## src/rtl/inst_pkg.sv

```systemverilog
// Shared constants for the instruction store and its byte-stream loader.
package inst_pkg;

  localparam int INST_ADDR_W  = 6;
  localparam int INST_DEPTH   = 2 ** INST_ADDR_W;
  localparam int LOAD_TIMEOUT = 100000;

  localparam logic [1:0] ST_IDLE = 2'd0;
  localparam logic [1:0] ST_HDR  = 2'd1;
  localparam logic [1:0] ST_DATA = 2'd2;
  localparam logic [1:0] ST_ERR  = 2'd3;

endpackage

```

## src/rtl/loader_word_asm.sv

```systemverilog
// Big-endian 4-byte word assembler: shifts accepted bytes in MSB first and
// flags the cycle in which the fourth byte completes a word.
module loader_word_asm (
  input  logic        clk,
  input  logic        rst,
  input  logic        clear,
  input  logic        accept,
  input  logic [7:0]  byte_data,
  output logic [31:0] word,
  output logic        word_ready
);

  logic [1:0]  idx;
  logic [23:0] shreg;

  // The completed word is formed combinationally so the writer can register
  // it on the same edge that takes in the fourth byte.
  assign word       = {shreg, byte_data};
  assign word_ready = accept && (idx == 2'd3);

  always_ff @(posedge clk or posedge rst) begin
    if (rst) begin
      idx   <= 2'd0;
      shreg <= 24'd0;
    end else if (clear) begin
      idx   <= 2'd0;
      shreg <= 24'd0;
    end else if (accept) begin
      idx   <= idx + 2'd1;
      shreg <= {shreg[15:0], byte_data};
    end
  end

endmodule

```

## src/rtl/inst_loader.sv

```systemverilog
// Instruction RAM loader: header byte gives the word count, then 4 bytes per
// word are written out while the CPU is held; aborts on inter-byte timeout.
module inst_loader
  import inst_pkg::*;
#(
  parameter int ADDR_W  = INST_ADDR_W,
  parameter int TIMEOUT = LOAD_TIMEOUT,
  parameter int TO_W    = 17
) (
  input  logic              clk,
  input  logic              rst,
  input  logic              start,
  input  logic              byte_valid,
  input  logic [7:0]        byte_data,
  output logic              we,
  output logic [ADDR_W-1:0] waddr,
  output logic [31:0]       wdata,
  output logic              cpu_hold,
  output logic              done,
  output logic              err
);

  localparam int N_W = ADDR_W + 1;
  localparam logic [N_W-1:0]  DEPTH   = {1'b1, {ADDR_W{1'b0}}};
  localparam logic [TO_W-1:0] TO_LAST = TO_W'(TIMEOUT - 1);

  logic [1:0]      state;
  logic [N_W-1:0]  n_words;
  logic [N_W-1:0]  wcnt;
  logic            last_p;
  logic [TO_W-1:0] to_cnt;
  logic            accept;
  logic [31:0]     word;
  logic            word_ready;

  // Header count: 0 means a full store, anything beyond the store clamps.
  function automatic logic [N_W-1:0] sat_count(input logic [N_W-1:0] v);
    if (v == '0 || v > DEPTH) return DEPTH;
    return v;
  endfunction

  assign accept = (state == ST_DATA) && byte_valid && !start;

  loader_word_asm u_asm (
    .clk        (clk),
    .rst        (rst),
    .clear      (start),
    .accept     (accept),
    .byte_data  (byte_data),
    .word       (word),
    .word_ready (word_ready)
  );

  always_ff @(posedge clk or posedge rst) begin
    if (rst) begin
      state    <= ST_IDLE;
      we       <= 1'b0;
      waddr    <= '0;
      wdata    <= 32'd0;
      cpu_hold <= 1'b0;
      done     <= 1'b0;
      err      <= 1'b0;
      n_words  <= '0;
      wcnt     <= '0;
      last_p   <= 1'b0;
      to_cnt   <= '0;
    end else begin
      we <= 1'b0;
      if (start) begin
        state    <= ST_HDR;
        cpu_hold <= 1'b1;
        done     <= 1'b0;
        err      <= 1'b0;
        waddr    <= '0;
        wcnt     <= '0;
        last_p   <= 1'b0;
        to_cnt   <= '0;
      end else begin
        case (state)
          ST_HDR: begin
            if (byte_valid) begin
              n_words <= sat_count(byte_data[ADDR_W:0]);
              state   <= ST_DATA;
              to_cnt  <= '0;
            end else if (to_cnt == TO_LAST) begin
              state <= ST_ERR;
              err   <= 1'b1;
            end else begin
              to_cnt <= to_cnt + 1'b1;
            end
          end
          ST_DATA: begin
            if (byte_valid) begin
              to_cnt <= '0;
            end else if (to_cnt == TO_LAST) begin
              state <= ST_ERR;
              err   <= 1'b1;
            end else begin
              to_cnt <= to_cnt + 1'b1;
            end
            if (word_ready) begin
              we     <= 1'b1;
              wdata  <= word;
              wcnt   <= wcnt + 1'b1;
              last_p <= ((wcnt + 1'b1) == n_words);
            end
            // Address advances the cycle after each pulse; the final pulse
            // also releases the CPU and leaves waddr at N mod depth.
            if (we) begin
              waddr <= waddr + 1'b1;
              if (last_p) begin
                state    <= ST_IDLE;
                cpu_hold <= 1'b0;
                done     <= 1'b1;
                last_p   <= 1'b0;
              end
            end
          end
          default: ;
        endcase
      end
    end
  end

endmodule

```

## config.mk

```make
export PLATFORM = asap7
export DESIGN_NAME = inst_loader
export DESIGN_NICKNAME = d
export VERILOG_FILES = /design/src/rtl/inst_pkg.sv /design/src/rtl/loader_word_asm.sv /design/src/rtl/inst_loader.sv
export SDC_FILE = /design/constraint.sdc
export NUM_CORES = 1
export LEC_CHECK = 0
export CELL_PAD_IN_SITES_DETAIL_PLACEMENT = 1
export CELL_PAD_IN_SITES_GLOBAL_PLACEMENT = 1
export CORE_MARGIN = 1
export CORE_UTILIZATION = 55
export CORNER = WC
export DETAILED_ROUTE_END_ITERATION = 16
export DONT_BUFFER_PORTS = 1
export PLACE_DENSITY_LB_ADDON = 0.15
export SYNTH_ARGS = -nofsm -noshare
export SYNTH_HDL_FRONTEND = slang
export SYNTH_SLANG_ARGS = --single-unit
```

## constraint.sdc

```tcl
# times in ps, capacitances in fF
create_clock -name clk -period 910 [get_ports clk]
set_input_delay 136.5 -clock clk [delete_from_list [all_inputs] [get_ports clk]]
set_output_delay 136.5 -clock clk [all_outputs]
set_load 5 [all_outputs]
```

After elaboration in Yosys (flattened, before gate mapping)
Cells that the tools add are included.
{"block": "classes", "addsub": 4, "magnitude_cmp": 1, "eq_ne": 7, "n_mux": 47, "bitwise_logic": 1, "n_reduce_logical": 22}
{"op": "17-bit 2-to-1 mux", "n": 4}
{"op": "24-bit 2-to-1 mux", "n": 2}
{"op": "7-bit 2-to-1 mux", "n": 5}
{"op": "1-bit 2-to-1 mux", "n": 24}
{"op": "6-bit 2-to-1 mux", "n": 3}
{"op": "17-bit by 1-bit adder with 17-bit output, second input constant", "n": 1}
{"op": "17-bit == test, second input constant", "n": 1}
{"op": "2-bit 2-to-1 mux", "n": 8}
{"op": "2-bit nonzero test", "n": 7}
{"op": "3-bit AND reduction", "n": 4}
{"op": "7-bit by 1-bit adder with 7-bit output, second input constant", "n": 1}
{"op": "7-bit == test", "n": 1}
{"op": "7-bit > comparator, second input constant", "n": 1}
{"op": "7-bit logical NOT", "n": 1}
{"op": "6-bit by 1-bit adder with 6-bit output, second input constant", "n": 1}
{"op": "2-bit AND reduction", "n": 3}
{"op": "2-bit == test, second input constant", "n": 2}
{"op": "2-bit case mux with 2 select lines", "n": 1}
{"op": "1-bit logical AND", "n": 3}
{"op": "3-bit != test, second input constant", "n": 1}
{"op": "3-bit nonzero test", "n": 1}
{"op": "2-bit by 1-bit adder with 2-bit output, second input constant", "n": 1}
{"op": "2-bit by 1-bit == test with 1-bit output, second input constant", "n": 1}
{"op": "2-bit != test, second input constant", "n": 1}
{"op": "other kinds (4)", "n": 4}
{"block": "word_totals", "register_bits": 102, "in_bits": 12, "out_inout_bits": 42, "word_cells": 95}

Depth between registers and ports, before layout
{"block": "depth", "ltp_word": 9, "depth_mapped": 10, "ltp_nobuf": 7}

By module
Synthesis repeated with hierarchy kept, for this count alone.
{"block": "hier_totals", "cells_unflattened": 570, "area_unflattened_um2": 81.838}
{"mod": "inst_loader", "instances": 1, "cells_per_inst": 424, "area_per_inst_um2": 59.676, "seq_area_each_um2": 28.810}
{"mod": "loader_word_asm", "instances": 1, "cells_per_inst": 146, "area_per_inst_um2": 22.162, "seq_area_each_um2": 9.856}

Least setup slack after synthesis
No wires, ideal clock.
{"block": "synth_path", "path_type": "input to register", "start": "in byte_valid", "end": "reg wcnt[2]", "setup_ps": 33.0, "arrival_time_ps": 463.6, "setup_slack_ps": 413.4, "path_stages": 10, "n_path_buf": 5, "path_cell_list": "BUFx6f -> INVx2 -> OR4x1 -> BUFx3 -> OR3x1 -> BUFx6f -> INVx5 -> BUFx6f -> AO32x1 -> BUFx3"}
{"block": "synth_via", "elab_chain_cells": 5}
{"element": "start, declared", "line_no": "inst_loader.sv:13", "rtl": "input logic byte_valid,"}
{"element": "1-bit logical AND (2 in series)", "line_no": "inst_loader.sv:42", "rtl": "assign accept = (state == ST_DATA) && byte_valid && !start;"}
{"element": "1-bit logical AND", "line_no": "loader_word_asm.sv:19", "rtl": "assign word_ready = accept && (idx == 2'd3);"}
{"element": "2-bit nonzero test (no line)"}
{"element": "2-bit AND reduction (no line)"}
{"element": "end signal, assigned", "line_no": "inst_loader.sv:104", "rtl": "wcnt <= wcnt + 1'b1;"}
{"element": "end, declared", "line_no": "inst_loader.sv:29", "rtl": "logic [N_W-1:0] wcnt;"}
Every way passes these cells.
A chain may end at the register's enable or synchronous reset.

Worst setup path after layout
{"block": "layout_path", "start": "reg state[0]", "end": "reg wcnt[1]"}
{"block": "layout_via", "elab_chain_cells": 6, "word_cells_on_any_way": 7}
{"element": "start, declared", "line_no": "inst_loader.sv:27", "rtl": "logic [1:0] state;"}
{"element": "start signal, assigned", "line_no": "inst_loader.sv:56", "rtl": "state <= ST_IDLE;"}
{"element": "start signal, assigned", "line_no": "inst_loader.sv:70", "rtl": "state <= ST_HDR;"}
{"element": "start signal, assigned", "line_no": "inst_loader.sv:83", "rtl": "state <= ST_DATA;"}
{"element": "2-bit == test *", "line_no": "inst_loader.sv:42, inst_loader.sv:79"}
{"element": "1-bit logical AND (2 in series)", "line_no": "inst_loader.sv:42"}
{"element": "1-bit logical AND", "line_no": "loader_word_asm.sv:19"}
{"element": "2-bit nonzero test (no line)"}
{"element": "2-bit AND reduction (no line) *"}
Every way passes the cells marked *; elsewhere a longest branch is shown, timed or not.

==> run metrics <==
status=complete, no violations; total vias in the final route=4482; first-pass GRT wire length=2.161 mm; CTS buffer count=9; crit end category=register; Ys Warns=1; # setup viols final=0; M3 usage in global routing=0.1824; pin slew with the least headroom to its limit=240.2 ps; Layout Skew=6.886 ps; Core Util, Final=0.6082; Max Cap Viol=0; startpoint class of the critical path=register; largest net degree at the start of global routing=72; Post-DP HPWL=969.6 um; IO Port Bufs=0; DR DRC count=0; kind of critical path=register to register; DRT Wirelength=1.336 mm; post-synthesis cell type count=36; leading cell types in the layout, fill and taps excluded=DFFASRHQNx1 (102), TIEHIx1 (102), INVx1 (74), NAND2x1 (39), OA21x2 (39); grt peak-use layer=M2; die span in x=13.51 um; CTS tree=done; max_slew headroom=0.2492; post-cts sizing count=0; synthesized cell area=72.92 um^2; Rows=42; Final ANT Viol Nets=0; Final Wtd Congestion=0.5610; fin. max-slew vios=0; Fin Hold WS=20.79 ps; CTS H-Tree Depth=3; Mapped Cells=473; CP max FO=71; CTS sink cnt=102; FF+latch count, synth=102; Layout Area Growth over Synthesis=8.278%; CTS Buffer Depth=2; setup TNS=0 ps; Hold Buf Count CTS=0; M4 usage=0.02186; Final WS setup=310.8 ps; antenna cells=0; layout cell share with drive strength beyond 1=0.1918; Placeable Area=129.8 um^2; Root Buffer=BUFx4; die area=182.6 um^2; Finished Layout Cells=647; minimum clock period=599.2 ps; worst hold path type=primary input to register; die span in y=13.51 um; TritonRoute pass-1 iters=4; Clock Latency Late Sink=97 ps; crit share post-route=0.6585; Max Clock Freq=1669 MHz; Mean Syn Cell Area=0.1542 um^2; M2 GRT Util=0.2215; RSZ-0062 raised after global routing=no; Initial Util=0.5617; CP Data Arrival Time=692 ps; Synth Flop Type=DFFASRHQNx1; GRT overflow=0; nets=571; Max IR drop VDD=0.0009125 V; Final Hold Violating Endpoints=0; Seq/Total Area, Yosys=0.5303; drt first-iter violations=106; WL per Instance=2.065 um; io pins=54; Placed Cells=632; ys async rst share=1.000; GRT Total Usage=0.09367; setup slack at placement=318.0 ps; total leakage power=689.0 nW; postcts setup bufs=0; number of global-route vias before repair=4262; Pwr Density=1939 mW/mm^2; Via density=6.927; Critical Path RT=1003 ps; clk slew on worst S/H paths=43 ps
[kinds of logic (layout without fill, tap and decap cells)]
logic type             Yosys count  count (layout)  share of synthesized area
AO/OA/AOI/OAI                  118             118                     0.1848
XOR/XNOR                        16              16                    0.03519
buffers and inverters          105              94                    0.08298
flip-flops                     102             102                     0.5303
other                            1             102                  0.0005999
AND/OR/NAND/NOR                131             131                     0.1662
[through the flow]
step / area, um^2 / power (mW)
global placement: 77.39 / 0.1003
CTS: 78.95 / 0.1536
finish: 78.95 / 0.1531
floorplan: 77.33 / 0.09944
detailed placement: 77.39 / 0.1010
global route: 78.95 / 0.1586
[report_power, final]
part / internal [mW] / total [mW] / switching (mW)
sequential: 0.0693 / 0.0730 / 0.00348
combinational: 0.00981 / 0.0261 / 0.0158
clock: 0.0199 / 0.0540 / 0.0341
total: 0.0990 / 0.153 / 0.0534
[critical path, cell delays in order, from the launching register on]
cell,delay [ps]
DFFASRHQNx1,110
INVx1,43
OR4x1,72
OR3x1,97
INVx5,113
NOR2x2,67
OR2x2,50
AO21x2,36
[path summary, 6_finish.rpt]
| check | cells past startpoint | startpoint | endpoint | slack [ps] |
|---|---|---|---|---|
| worst max-delay path | 7 | state[0]$_DFFE_PP0P_ | wcnt[1]$_DFFE_PP0P_ | 311 |
| worst min-delay path | 1 | start | waddr[1]$_DFFE_PP0P_ | 21 |
| worst max register to register | 7 | state[0]$_DFFE_PP0P_ | wcnt[1]$_DFFE_PP0P_ | 311 |
| worst min register to register | 1 | n_words[4]$_DFFE_PP0P_ | n_words[4]$_DFFE_PP0P_ | 85 |
| max in group asynchronous | 2 | rst | wcnt[1]$_DFFE_PP0P_ | 653 |
| min in group asynchronous | 1 | rst | waddr[0]$_DFFE_PP0P_ | 45 |
[flip-flops by register name, indices dropped and copies added (netlist names)]
register / cells
u_asm.idx: 2
done: 1
state: 2
err: 1
we: 1
wcnt: 7
wdata: 32
u_asm.shreg: 24
to_cnt: 17
cpu_hold: 1
last_p: 1
waddr: 6
n_words: 7
[area by class of cell]
type / count / area [um^2]
flip-flops and latches: 102 / 38.67
multi-input cells: 265 / 28.17
repair buffers: 2 / 0.1604
inverters: 77 / 3.485
clock buffers: 11 / 1.166
clock inverters: 4 / 0.3937
fillers: 901 / 50.87
well taps: 84 / 2.449
tie cells: 102 / 4.461
[cell usage after synthesis, types with 3 or more instances]
cell	instances	area [um^2]
DFFASRHQNx1	102	38.67
INVx1	75	3.281
NAND2x1	39	3.412
OA21x2	39	3.980
OAI22x1	22	3.208
OAI21x1	20	2.333
OR3x1	20	1.750
AO21x1	18	1.575
BUFx2	17	1.239
AND3x1	14	1.225
XNOR2x2	14	2.245
OR2x2	13	1.137
AND2x2	11	0.9623
OR4x1	11	1.123
NOR2x1	8	0.6998
BUFx3	6	0.5249
OA211x2	6	0.6998
AOI21x1	5	0.5832
OR5x1	5	0.5832
AND4x1	4	0.4082
BUFx6f	4	0.5832
AND5x1	3	0.3499
[metal layers]
layer / wire [um] / vias up
M7: 0 / -
M6: 0 / 0
M5: 69 / 0
M4: 99 / 50
M3: 645 / 221
M2: 522 / 2579
M1: - / 1632
No activity file was read; power rests on OpenSTA's default activity.
